**config.mk**
```make
export PLATFORM = ihp-sg13g2
export DESIGN_NAME = mem_arbiter
export DESIGN_NICKNAME = d
export VERILOG_FILES = /design/src/rtl/mem_arb_pkg.sv /design/src/rtl/mem_arbiter.sv
export SDC_FILE = /design/constraint.sdc
export NUM_CORES = 1
export LEC_CHECK = 0
export ABC_AREA = 1
export BUFFER_PORTS_ARGS = -buffer_cell sg13g2_buf_4
export CAP_MARGIN = 0
export CORE_MARGIN = 30
export CORE_UTILIZATION = 32
export CTS_BUF_LIST = sg13g2_buf_16
export CTS_CLUSTER_DIAMETER = 80
export CTS_CLUSTER_SIZE = 5
export DETAILED_ROUTE_END_ITERATION = 8
export PLACE_DENSITY = 0.93
export RECOVER_POWER = 50
export SETUP_SLACK_MARGIN = 0.2
export SLEW_MARGIN = 5
export SYNTH_ARGS = -nofsm -noshare
export SYNTH_HDL_FRONTEND = slang
export SYNTH_SLANG_ARGS = --single-unit
```
**constraint.sdc**
```tcl
create_clock -name clk -period 2.3 [get_ports clk]
set_clock_uncertainty 0.1 [all_clocks]
set_input_delay 0.46 -clock clk [delete_from_list [all_inputs] [get_ports clk]]
set_output_delay 0.46 -clock clk [all_outputs]
set_load 0.03 [all_outputs]
```
**src/rtl/mem_arb_pkg.sv**
```systemverilog
// Shared types and constants for the two-port memory arbiter.
package mem_arb_pkg;

    typedef enum logic [1:0] {IDLE, GRANT_I, GRANT_D} arb_state_t;
    typedef enum logic {PORT_I, PORT_D} port_t;

    localparam int DEFAULT_BURST_LEN = 4;

endpackage

```
**src/rtl/mem_arbiter.sv**
```systemverilog
// Round-robin arbiter sharing one word-wide memory port between the I and D caches,
// holding a grant for up to BURST_LEN completed beats so line transfers stay contiguous.
module mem_arbiter
    import mem_arb_pkg::*;
#(
    parameter int BURST_LEN = DEFAULT_BURST_LEN
) (
    input  logic        clk,
    input  logic        rst,
    input  logic [31:0] i_addr,
    input  logic        i_read,
    output logic [31:0] i_rdata,
    output logic        i_ready,
    input  logic [31:0] d_addr,
    input  logic        d_read,
    input  logic        d_write,
    input  logic [31:0] d_wdata,
    output logic [31:0] d_rdata,
    output logic        d_ready,
    output logic [31:0] mem_addr,
    output logic        mem_read,
    output logic        mem_write,
    output logic [31:0] mem_wdata,
    input  logic [31:0] mem_rdata,
    input  logic        mem_ready
);

    localparam int               CNT_W     = $clog2(BURST_LEN) + 1;
    localparam logic [CNT_W-1:0] BURST_MAX = CNT_W'(BURST_LEN);

    arb_state_t       state_q, state_d;
    logic [CNT_W-1:0] beat_cnt_q, beat_cnt_d;
    port_t            last_grant_q, last_grant_d;

    logic             req_i, req_d;
    logic             req_own, req_other;
    port_t            own_port;
    arb_state_t       grant_other;
    logic [CNT_W-1:0] beat_cnt_inc;

    assign req_i = i_read;
    assign req_d = d_read | d_write;

    // NOTE: state registers use non-blocking assignments so every flop samples pre-edge values.
    always_ff @(posedge clk or posedge rst) begin
        if (rst) begin
            state_q      <= IDLE;
            beat_cnt_q   <= '0;
            last_grant_q <= PORT_I;
        end else begin
            state_q      <= state_d;
            beat_cnt_q   <= beat_cnt_d;
            last_grant_q <= last_grant_d;
        end
    end

    // NOTE: every signal assigned here gets a default first so no path can infer a latch.
    always_comb begin
        state_d      = state_q;
        beat_cnt_d   = beat_cnt_q;
        last_grant_d = last_grant_q;
        own_port     = (state_q == GRANT_D) ? PORT_D : PORT_I;
        req_own      = (state_q == GRANT_D) ? req_d : req_i;
        req_other    = (state_q == GRANT_D) ? req_i : req_d;
        grant_other  = (state_q == GRANT_D) ? GRANT_I : GRANT_D;
        beat_cnt_inc = beat_cnt_q + 1'b1;

        case (state_q)
            IDLE: begin
                // A tie goes to whichever port was not served last.
                if (req_i && req_d) begin
                    state_d = (last_grant_q == PORT_I) ? GRANT_D : GRANT_I;
                end else if (req_d) begin
                    state_d = GRANT_D;
                end else if (req_i) begin
                    state_d = GRANT_I;
                end
            end
            GRANT_I, GRANT_D: begin
                if (mem_ready) begin
                    if (beat_cnt_inc == BURST_MAX) begin
                        beat_cnt_d = '0;
                        if (req_other) begin
                            state_d      = grant_other;
                            last_grant_d = own_port;
                        end
                    end else begin
                        beat_cnt_d = beat_cnt_inc;
                    end
                end else if (!req_own) begin
                    beat_cnt_d   = '0;
                    last_grant_d = own_port;
                    state_d      = req_other ? grant_other : IDLE;
                end
            end
            default: state_d = IDLE;
        endcase
    end

    always_comb begin
        mem_addr  = '0;
        mem_read  = 1'b0;
        mem_write = 1'b0;
        mem_wdata = '0;
        i_ready   = 1'b0;
        d_ready   = 1'b0;
        case (state_q)
            GRANT_I: begin
                mem_addr = i_addr;
                mem_read = i_read;
                i_ready  = mem_ready;
            end
            GRANT_D: begin
                // A simultaneous read and write from D resolves to the write.
                mem_addr  = d_addr;
                mem_write = d_write;
                mem_read  = d_read & ~d_write;
                mem_wdata = d_wdata;
                d_ready   = mem_ready;
            end
            default: ;
        endcase
    end

    assign i_rdata = mem_rdata;
    assign d_rdata = mem_rdata;

endmodule
```
==> metrics.yaml, run 1 <==
clkLatencyLatePin_ns: 0.12
p_sw_frac: 0.485
critical-path-max-stage-delay_ns: 0.21
portBuffers: 169
grt_pass1_wl_um: 16100
hpwl_um: 11000
clock-sinks: 6
p_int_mw: 1.01
numCtsBuffers: 3
post-route-min-period_ns: 1.83
overflow: 0
worst_pin_slew_ns: 0.230
syn2layout_area_growth_pct: 95.3
io_pins: 266
synth_fp_nets: 398
worstSetupEndpointType: "output pin"
slew_violations: 0
dpl_cell_area_um2: 4290
clockBufferDepth: 2
post_drt_wl_per_cell_um: 30.9
synth-xor-area-share: 0
layout-drive-gt1-share: 0.458
routed_wl_um: 11700
rsz0062_at_grt: "no"
clk_pin_slew_ns: 0.02
p_comb_frac: 0.765
cts_tree: "built"
cts_resized: 0
syn_inst: 264
first_pass_iters: 4
synth_cell_types: 13
pwr-share-seq: 0.117
arrival_ns: 1.27
peakVddDrop_v: 0.00382
path_max_fanout: 8
muxShareOfSynthArea: 0
antenna_cells: 0
p_leak_nw: 206
viasPerCell: 4.72
drv_fanout: 0
start_util: 0.326
drt_iter0_drc: 64
yosysWarnings: 1
drc_errors: 0
finalPower_mw: 1.95
crit_top_cell: "buf_1"
r2r_start: "state_q[0]"
startpoint: "state_q[0]"
fin_crit_sh: 0.796
clkPwrFrac: 0.118
yosysMostFrequentCell: "buf_1"
path_cells: "inv_4, nor2_1, buf_1, buf_1, nand2_1, o21ai_1, buf_4"
critPathTopFamily: "buffers and inverters"
hold_violations: 0
postRouteAntennaNets: 0
place.gp.congestion: 0.626
hp-class: "register to register"
ys.flop_type: "dfrbpq_1"
hold_buffers: 0
cts_setup_buffers: 0
grt_pass1_vias: 1867
synth_compound_area_frac: 0.168
synth_top_area_frac: 0.237
vias: 1784
stdcell_area_um2: 4420
n_tap_cell: 0
cpMaxStageDelayCell: "dfrbpq_1"
cp-endpoint: "mem_addr[9]"
yosysTopAreaCell: "buf_1"
antenna_found_initial: 0
synth_comb_area_leader: "simple AND/OR/NAND/NOR gates"
dieArea_um2: 20800
slew_headroom: 0.908
worst-path-buf-inv: 4
p_per_area_nw_per_um2: 442
n_fill_cell: 394
ys_ff_latch: 6
setup_viol: 0
die_x_um: 144
syn_area_um2: 2260
seq_area_frac_synth: 0.130
path_depth: 7
setup-tns-final_ns: 0
reg2reg_slack_ns: 0.94
netSwitchingPower_uw: 947
grt_start_max_net_pins: 9
critPathRequiredTime_ns: 1.74
synth_common_cells: "buf_1, nand2_1, inv_1"
core_um2: 6950
synthSimpleGateAreaFrac: 0.356
r2r_end: "beat_cnt_q[1]"
startpoint_type: "register"
max_freq_mhz: 546
rows: 22
avgSynthCellArea_um2: 8.57
cap_viol_max_count: 0
cts_root_buf: "buf_16"
fp.dieH_um: 144
nets: 514
status: "complete, no violations"
worstSetupPathType: "register to output pin"
ff2ff_path_depth: 9
htreeDepth: 1
grt_use_total: 0.0729
yosys-top-cells-area: "buf_1, o21ai_1, nand2_1, nor2b_1, dfrbpq_1"
worstHoldPathCells: 1
## area by class of cell
type                    instances  area (um^2)  share of cell area
multi-input cells             140         1180               0.268
clock buffers                   3          136              0.0308
inverters                      44          245              0.0554
repair buffers                185         2560               0.580
flip-flops and latches          6          294              0.0665
## flip-flops by register name (all words and copies together) (netlist names)
signal,cells
beat_cnt_q,3
last_grant_q,1
state_q,2
## kinds of logic after synthesis
group | count (synthesis)
buffers and inverters | 118
AND/OR/NAND/NOR | 98
AO/OA/AOI/OAI | 42
flip-flops | 6
## metal layers
layer   track usage  part of all wire  vias up  routed length [um]
Metal1            -                 -      964                   -
Metal2        0.173              0.51      791                6000
Metal3        0.123              0.48       29                5570
Metal4      0.00107            0.0090        0                 105
Metal5            0                 0        -                   0
## power groups by stage
stage | Sequential [mW] | Combinational, mW | Clock, mW
2_1_floorplan | 0.224 | 0.852 | 0
3_3_place_gp | 0.227 | 1.49 | 0
3_5_place_dp | 0.229 | 1.51 | 0
4_1_cts | 0.228 | 1.52 | 0.231
5_1_grt | 0.232 | 1.60 | 0.235
6_report | 0.228 | 1.50 | 0.231
## through the flow
step	setup WS [ns]	hold WS, ns	instances	utilization
floorplan	0.814	0.158	264	-
global placement	0.766	0.168	375	0.618
detailed placement	0.687	0.170	375	0.618
CTS	0.557	0.175	378	0.638
global route	0.332	0.179	378	0.636
finish	0.469	0.177	378	0.636
## worst min path at each step
stage | slack (ns) | start | endpoint
global placement | 0.17 | beat_cnt_q[2] | beat_cnt_q[2]
CTS | 0.17 | beat_cnt_q[2] | beat_cnt_q[2]
finish | 0.18 | beat_cnt_q[2] | beat_cnt_q[2]
floorplan | 0.16 | beat_cnt_q[2] | beat_cnt_q[2]
global route | 0.18 | beat_cnt_q[2] | beat_cnt_q[2]
detailed placement | 0.17 | beat_cnt_q[2] | beat_cnt_q[2]
## cell usage in the layout, fill, tap and decap left out
master / count
buf_16: 3
nand3b_1: 2
nand2_2: 2
buf_4: 167
inv_4: 1
dfrbpq_1: 6
nor2b_1: 34
dlygate4sd2_1: 1
o21ai_1: 38
nand3_1: 6
nand2_1: 47
buf_1: 17
a21oi_1: 4
inv_1: 43
nor2_1: 7
Power figures use the tool's default switching activity.
==> run 2: changes to the inputs <==
--- a/config.mk
+++ b/config.mk
@@ -9,12 +9,12 @@
 export BUFFER_PORTS_ARGS = -buffer_cell sg13g2_buf_4
 export CAP_MARGIN = 0
 export CORE_MARGIN = 30
-export CORE_UTILIZATION = 32
+export CORE_UTILIZATION = 29
 export CTS_BUF_LIST = sg13g2_buf_16
 export CTS_CLUSTER_DIAMETER = 80
 export CTS_CLUSTER_SIZE = 5
 export DETAILED_ROUTE_END_ITERATION = 8
-export PLACE_DENSITY = 0.93
+export PLACE_DENSITY = 0.86
 export RECOVER_POWER = 50
 export SETUP_SLACK_MARGIN = 0.2
 export SLEW_MARGIN = 5
==> constraint.sdc (replaced) <==
create_clock -name clk -period 1.9 [get_ports clk]
set_clock_uncertainty 0.1 [all_clocks]
set_input_delay 0.38 -clock clk [delete_from_list [all_inputs] [get_ports clk]]
set_output_delay 0.38 -clock clk [all_outputs]
set_load 0.03 [all_outputs]
==> metrics.yaml, run 2 (synthesis gave the netlist of run 1 again) <==
clk_pin_slew_ns: 0.02  # about the same
status: "complete, no violations"
max_freq_mhz: 636
dp_cells: 378  # +0.80%
postRouteAntennaNets: 0  # unchanged
overflow: 0  # unchanged
largest_reg_flops: 3  # unchanged
worst_slack_ns: 0.327  # -0.142 ns
dpl_cell_area_um2: 4320  # +0.51%
reg.largest.list: "beat_cnt_q (3), state_q (2), last_grant_q (1)"
grt_pass1_vias: 1915  # +2.6%
first_pass_iters: 4  # unchanged
hold_violations: 0  # unchanged
p_leak_nw: 250  # +21%
instances_no_fill: 381  # +0.79%
nets: 517  # +0.58%
r2r_start: "state_q[1]"
syn2layout_area_growth_pct: 96.7
final_core_util: 0.583  # -0.0536
rows: 23  # +4.5%
grt_use_total: 0.0685  # -0.00445
post_drt_wl_per_cell_um: 30.3  # -1.8%
drc_errors: 0  # unchanged
final_common_cell: "buf_4"
critPathRequiredTime_ns: 1.42  # -0.32 ns
largest-register: "beat_cnt_q"
routed_wl_um: 11600  # -1.0%
layout_common_cells: "buf_4, nand2_1, inv_1, o21ai_1, nor2b_1"
portBuffers: 169  # unchanged
clockBufferDepth: 2  # unchanged
antenna_found_initial: 0  # unchanged
setup_viol: 0  # unchanged
worst_pin_slew_ns: 0.168  # -0.0615 ns
cts_root_buf: "buf_16"
grt_pass1_wl_um: 15700  # -2.1%
layout-drive-gt1-share: 0.459  # +0.00165
stdcell_area_um2: 4450  # +0.70%
die_x_um: 148  # +2.9%
place.gp.congestion: 0.631  # +0.85%
post-route-min-period_ns: 1.57
hold_buffers: 0  # unchanged
hpwl_um: 10900  # -0.77%
slew_headroom: 0.933  # +0.0245
r2r_end: "last_grant_q"
antenna_cells: 0  # unchanged
arrival_ns: 1.09  # -0.18 ns
setup-tns-final_ns: 0  # unchanged
drv_fanout: 0  # unchanged
cp-endpoint: "mem_addr[25]"
startpoint: "state_q[1]"
worstSetupPathType: "register to output pin"
slew_violations: 0  # unchanged
viasPerCell: 4.67  # -1.1%
clock-sinks: 6  # unchanged
startpoint_type: "register"
peakVddDrop_v: 0.00520  # +36%
path_max_fanout: 8  # unchanged
rsz0062_at_grt: "no"
grt_start_max_net_pins: 9  # unchanged
vias: 1779  # -0.28%
ff2ff_path_depth: 6  # -3
fin_crit_sh: 0.828
htreeDepth: 1  # unchanged
reg2reg_slack_ns: 0.63  # -0.31 ns
p_per_area_nw_per_um2: 532  # +20%
cts_setup_buffers: 0  # unchanged
start_util: 0.296  # -0.0295
fin_hold_ws_ns: 0.177  # +0.000188 ns
finalPower_mw: 2.37  # +21%
hp-class: "register to register"
n_tap_cell: 0  # unchanged
fp.dieH_um: 148  # +2.9%
drt_iter0_drc: 67  # +4.7%
pre_cts_slack_ns: 0.422  # -0.265 ns
dieArea_um2: 22000  # +6.0%
clkLatencyLatePin_ns: 0.12  # about the same
worstSetupEndpointType: "output pin"
io_pins: 266  # unchanged
core_um2: 7640  # +10%
cap_viol_max_count: 0  # unchanged
cts_tree: "built"
numCtsBuffers: 3  # unchanged
==> run 2: what timing repair did <==
action                                  4_1_cts  5_1_grt
gates resized for setup                       0        1
endpoints found under the setup margin        0        3
endpoints found under the hold margin         0        0
==> run 2: area by class of cell <==
cell class                 instances  area [um^2]
inverter                          44          245
fill                             424         3190
sequential                         6          294
clock buffer                       3          136
timing repair buffer             188         2590
multi-input combinational        140         1180
==> run 2: worst min path at each step <==
stage	start	endpoint	slack (ns)	depth (start not counted)
floorplan	beat_cnt_q[2]	beat_cnt_q[2]	0.16	1
global placement	beat_cnt_q[2]	beat_cnt_q[2]	0.17	1
detailed placement	beat_cnt_q[2]	beat_cnt_q[2]	0.17	1
CTS	beat_cnt_q[2]	beat_cnt_q[2]	0.17	1
global route	beat_cnt_q[2]	beat_cnt_q[2]	0.19	1
finish	beat_cnt_q[2]	beat_cnt_q[2]	0.18	1
==> run 2: metal layers <==
| layer | vias up | routed length (um) | share of wire | GRT usage |
|---|---|---|---|---|
| Metal2 | 791 | 5720 | 0.49 | 0.153 |
| Metal4 | 0 | 53 | 0.0046 | 0.00145 |
| Metal5 | - | 0 | 0 | 0 |
| Metal3 | 22 | 5780 | 0.50 | 0.123 |
| Metal1 | 966 | - | - | - |
==> run 2: critical path, stage by stage, from the launching register on <==
cell	delay, ns
dfrbpq_1	0.23
nand2_1	0.14
buf_1	0.18
buf_1	0.17
o21ai_1	0.12
buf_4	0.14
==> run 2: power by group <==
group | internal (mW) | switching [mW]
Combinational | 0.754 | 1.06
Clock | 0.229 | 0.0506
Sequential | 0.247 | 0.0275
==> run 3: changes to the inputs <==
==> constraint.sdc (replaced) <==
create_clock -name clk -period 1.55 [get_ports clk]
set_clock_uncertainty 0.1 [all_clocks]
set_input_delay 0.31 -clock clk [delete_from_list [all_inputs] [get_ports clk]]
set_output_delay 0.31 -clock clk [all_outputs]
set_load 0.03 [all_outputs]
==> metrics.yaml, run 3 (synthesis gave the netlist of run 1 again) <==
status: "complete, no violations"
setup-tns-final_ns: 0  # unchanged
pwr-share-seq: 0.102  # -0.014
drt_iter0_drc: 48  # -28%
hpwl_um: 11300  # +3.7%
largest_reg_flops: 3  # unchanged
wl_metal3_um: 5880  # +1.6%
die_x_um: 148  # unchanged
cts_tree: "built"
clkPwrFrac: 0.103  # -0.015
rows: 23  # unchanged
cts_root_buf: "buf_16"
top_usage_layer: "Metal2"
slew_violations: 0  # unchanged
r2r_start: "state_q[0]"
clock-sinks: 6  # unchanged
dieArea_um2: 22000  # unchanged
gr-usage-metal4: 0.00145  # unchanged
clkLatencyLatePin_ns: 0.12  # about the same
grt_pass1_wl_um: 16600  # +5.3%
reg.largest.list: "beat_cnt_q (3), state_q (2), last_grant_q (1)"
syn2layout_area_growth_pct: 112
postRouteAntennaNets: 0  # unchanged
arrival_ns: 0.97  # -0.12 ns
setup_viol: 0  # unchanged
numCtsBuffers: 3  # unchanged
startpoint_type: "register"
worstSetupPathType: "register to output pin"
post-route-min-period_ns: 1.38
r2r_end: "state_q[1]"
drv_fanout: 0  # unchanged
reg2reg_slack_ns: 0.29  # -0.34 ns
hold_start: "beat_cnt_q[2]"
hp-class: "register to register"
instances_no_fill: 398  # +4.5%
htreeDepth: 1  # unchanged
io_pins: 266  # unchanged
post_drt_wl_per_cell_um: 30.8  # +1.5%
clockBufferDepth: 2  # unchanged
layout_common_cells: "buf_4, nand2_1, inv_1, o21ai_1, nor2b_1"
n_tap_cell: 0  # unchanged
fin_crit_sh: 0.890
hold_violations: 0  # unchanged
use_metal2: 0.168  # +0.0149
p_int_mw: 1.82  # +48%
grt_start_max_net_pins: 9  # unchanged
place.gp.congestion: 0.662  # +4.9%
worst_pin_slew_ns: 0.176  # +0.00783 ns
n_fill_cell: 417  # -1.7%
nets: 534  # +3.3%
metal4_length_um: 130  # +150%
slew_headroom: 0.930  # -0.00312
max_freq_mhz: 725
viasPerCell: 4.64  # -0.56%
p_per_area_nw_per_um2: 687  # +29%
largest-register: "beat_cnt_q"
ff2ff_path_depth: 12  # +6
worstSetupEndpointType: "output pin"
final_common_cell: "buf_4"
antenna_cells: 0  # unchanged
layout-drive-gt1-share: 0.492  # +0.0331
first_pass_iters: 4  # unchanged
core_um2: 7640  # unchanged
wl_metal2_um: 6260  # +9.3%
hold_buffers: 0  # unchanged
routed_wl_um: 12300  # +6.1%
fin_hold_ws_ns: 0.175  # -0.00176 ns
portBuffers: 169  # unchanged
min_to: "beat_cnt_q[2]"
cap_viol_max_count: 0  # unchanged
p_leak_nw: 235  # -5.8%
grt_use_metal3: 0.123  # +0.000643
dp_cells: 377  # -0.26%
antenna_found_initial: 0  # unchanged
peakVddDrop_v: 0.0233  # +350%
rsz0062_at_grt: "yes"
critPathRequiredTime_ns: 1.14  # -0.28 ns
grt_use_total: 0.0719  # +0.00345
netSwitchingPower_mw: 1.48  # +30%
drc_errors: 0  # unchanged
overflow: 0  # unchanged
clk_pin_slew_ns: 0.02  # about the same
path_max_fanout: 8  # unchanged
worstHoldPathCells: 1  # unchanged
vias: 1848  # +3.9%
p_sw_frac: 0.448  # -0.0322
fp.dieH_um: 148  # unchanged
grt_pass1_vias: 1973  # +3.0%
start_util: 0.296  # unchanged
p_comb_frac: 0.794  # +0.028
[run 3: cell count changes in the layout (fill, tap and decap cells not counted)]
cell	previous run	this run
nor2b_2	0	2
nor2b_1	34	32
nand2_2	1	2
buf_2	1	6
inv_2	0	1
dfrbpq_2	0	2
buf_4	168	169
buf_8	0	7
inv_1	43	42
buf_1	18	20
nand2_1	48	47
dfrbpq_1	6	4
buf_16	3	5
[run 3: cell type report]
| type | instances | area, um^2 | area share |
|---|---|---|---|
| repair buffers | 205 | 2920 | 0.609 |
| inverters | 44 | 247 | 0.0514 |
| flip-flops and latches | 6 | 298 | 0.0620 |
| multi-input cells | 140 | 1190 | 0.249 |
| clock buffers | 3 | 136 | 0.0284 |
[run 3: power groups by stage]
stage	sequential, mW	clock (mW)	combinational [mW]
3_3_place_gp	0.335	0	2.23
4_1_cts	0.343	0.345	2.36
5_1_grt	0.343	0.349	2.78
2_1_floorplan	0.332	0	1.26
6_report	0.337	0.341	2.62
3_5_place_dp	0.339	0	2.26
[run 3: what timing repair did]
item                                    in CTS  in global routing
setup buffers                                5                 13
pin swaps                                    2                  7
endpoints found under the setup margin      58                 55
resized for setup                           14                 22
[run 3: routing by layer]
| metal | up-vias | share of wire |
|---|---|---|
| Metal2 | 821 | 0.51 |
| Metal4 | 0 | 0.011 |
| Metal3 | 23 | 0.48 |
| Metal1 | 1004 | - |
| Metal5 | - | 0 |
[run 3: critical path, stage by stage, from the launching register on]
cell      delay (ns)
dfrbpq_2        0.19
inv_4           0.04
nand2_2         0.04
buf_1           0.14
buf_8           0.12
buf_2           0.11
nor2b_1         0.08
buf_4           0.13
[run 3: worst max path at each step]
stage | start | to | slack, ns | depth (start not counted)
after floorplan | state_q[1] | mem_addr[14] | 0.21 | 4
after global placement | state_q[1] | mem_addr[25] | 0.25 | 5
after detailed placement | state_q[1] | mem_wdata[22] | 0.21 | 5
after CTS | state_q[0] | mem_read | 0.18 | 6
after global routing | state_q[0] | mem_wdata[16] | 0.11 | 7
final | state_q[0] | mem_wdata[21] | 0.17 | 7
[run 3: metrics by stage]
step           total power, mW  instance area (um^2)   util  worst slack (ns)
3_3_place_gp              2.56                  4310  0.565             0.249
2_1_floorplan             1.60                  2260      -             0.214
6_report                  3.30                  4800  0.628             0.170
4_1_cts                   3.04                  4530  0.593             0.176
5_1_grt                   3.47                  4800  0.628             0.108
3_5_place_dp              2.60                  4310  0.565             0.207
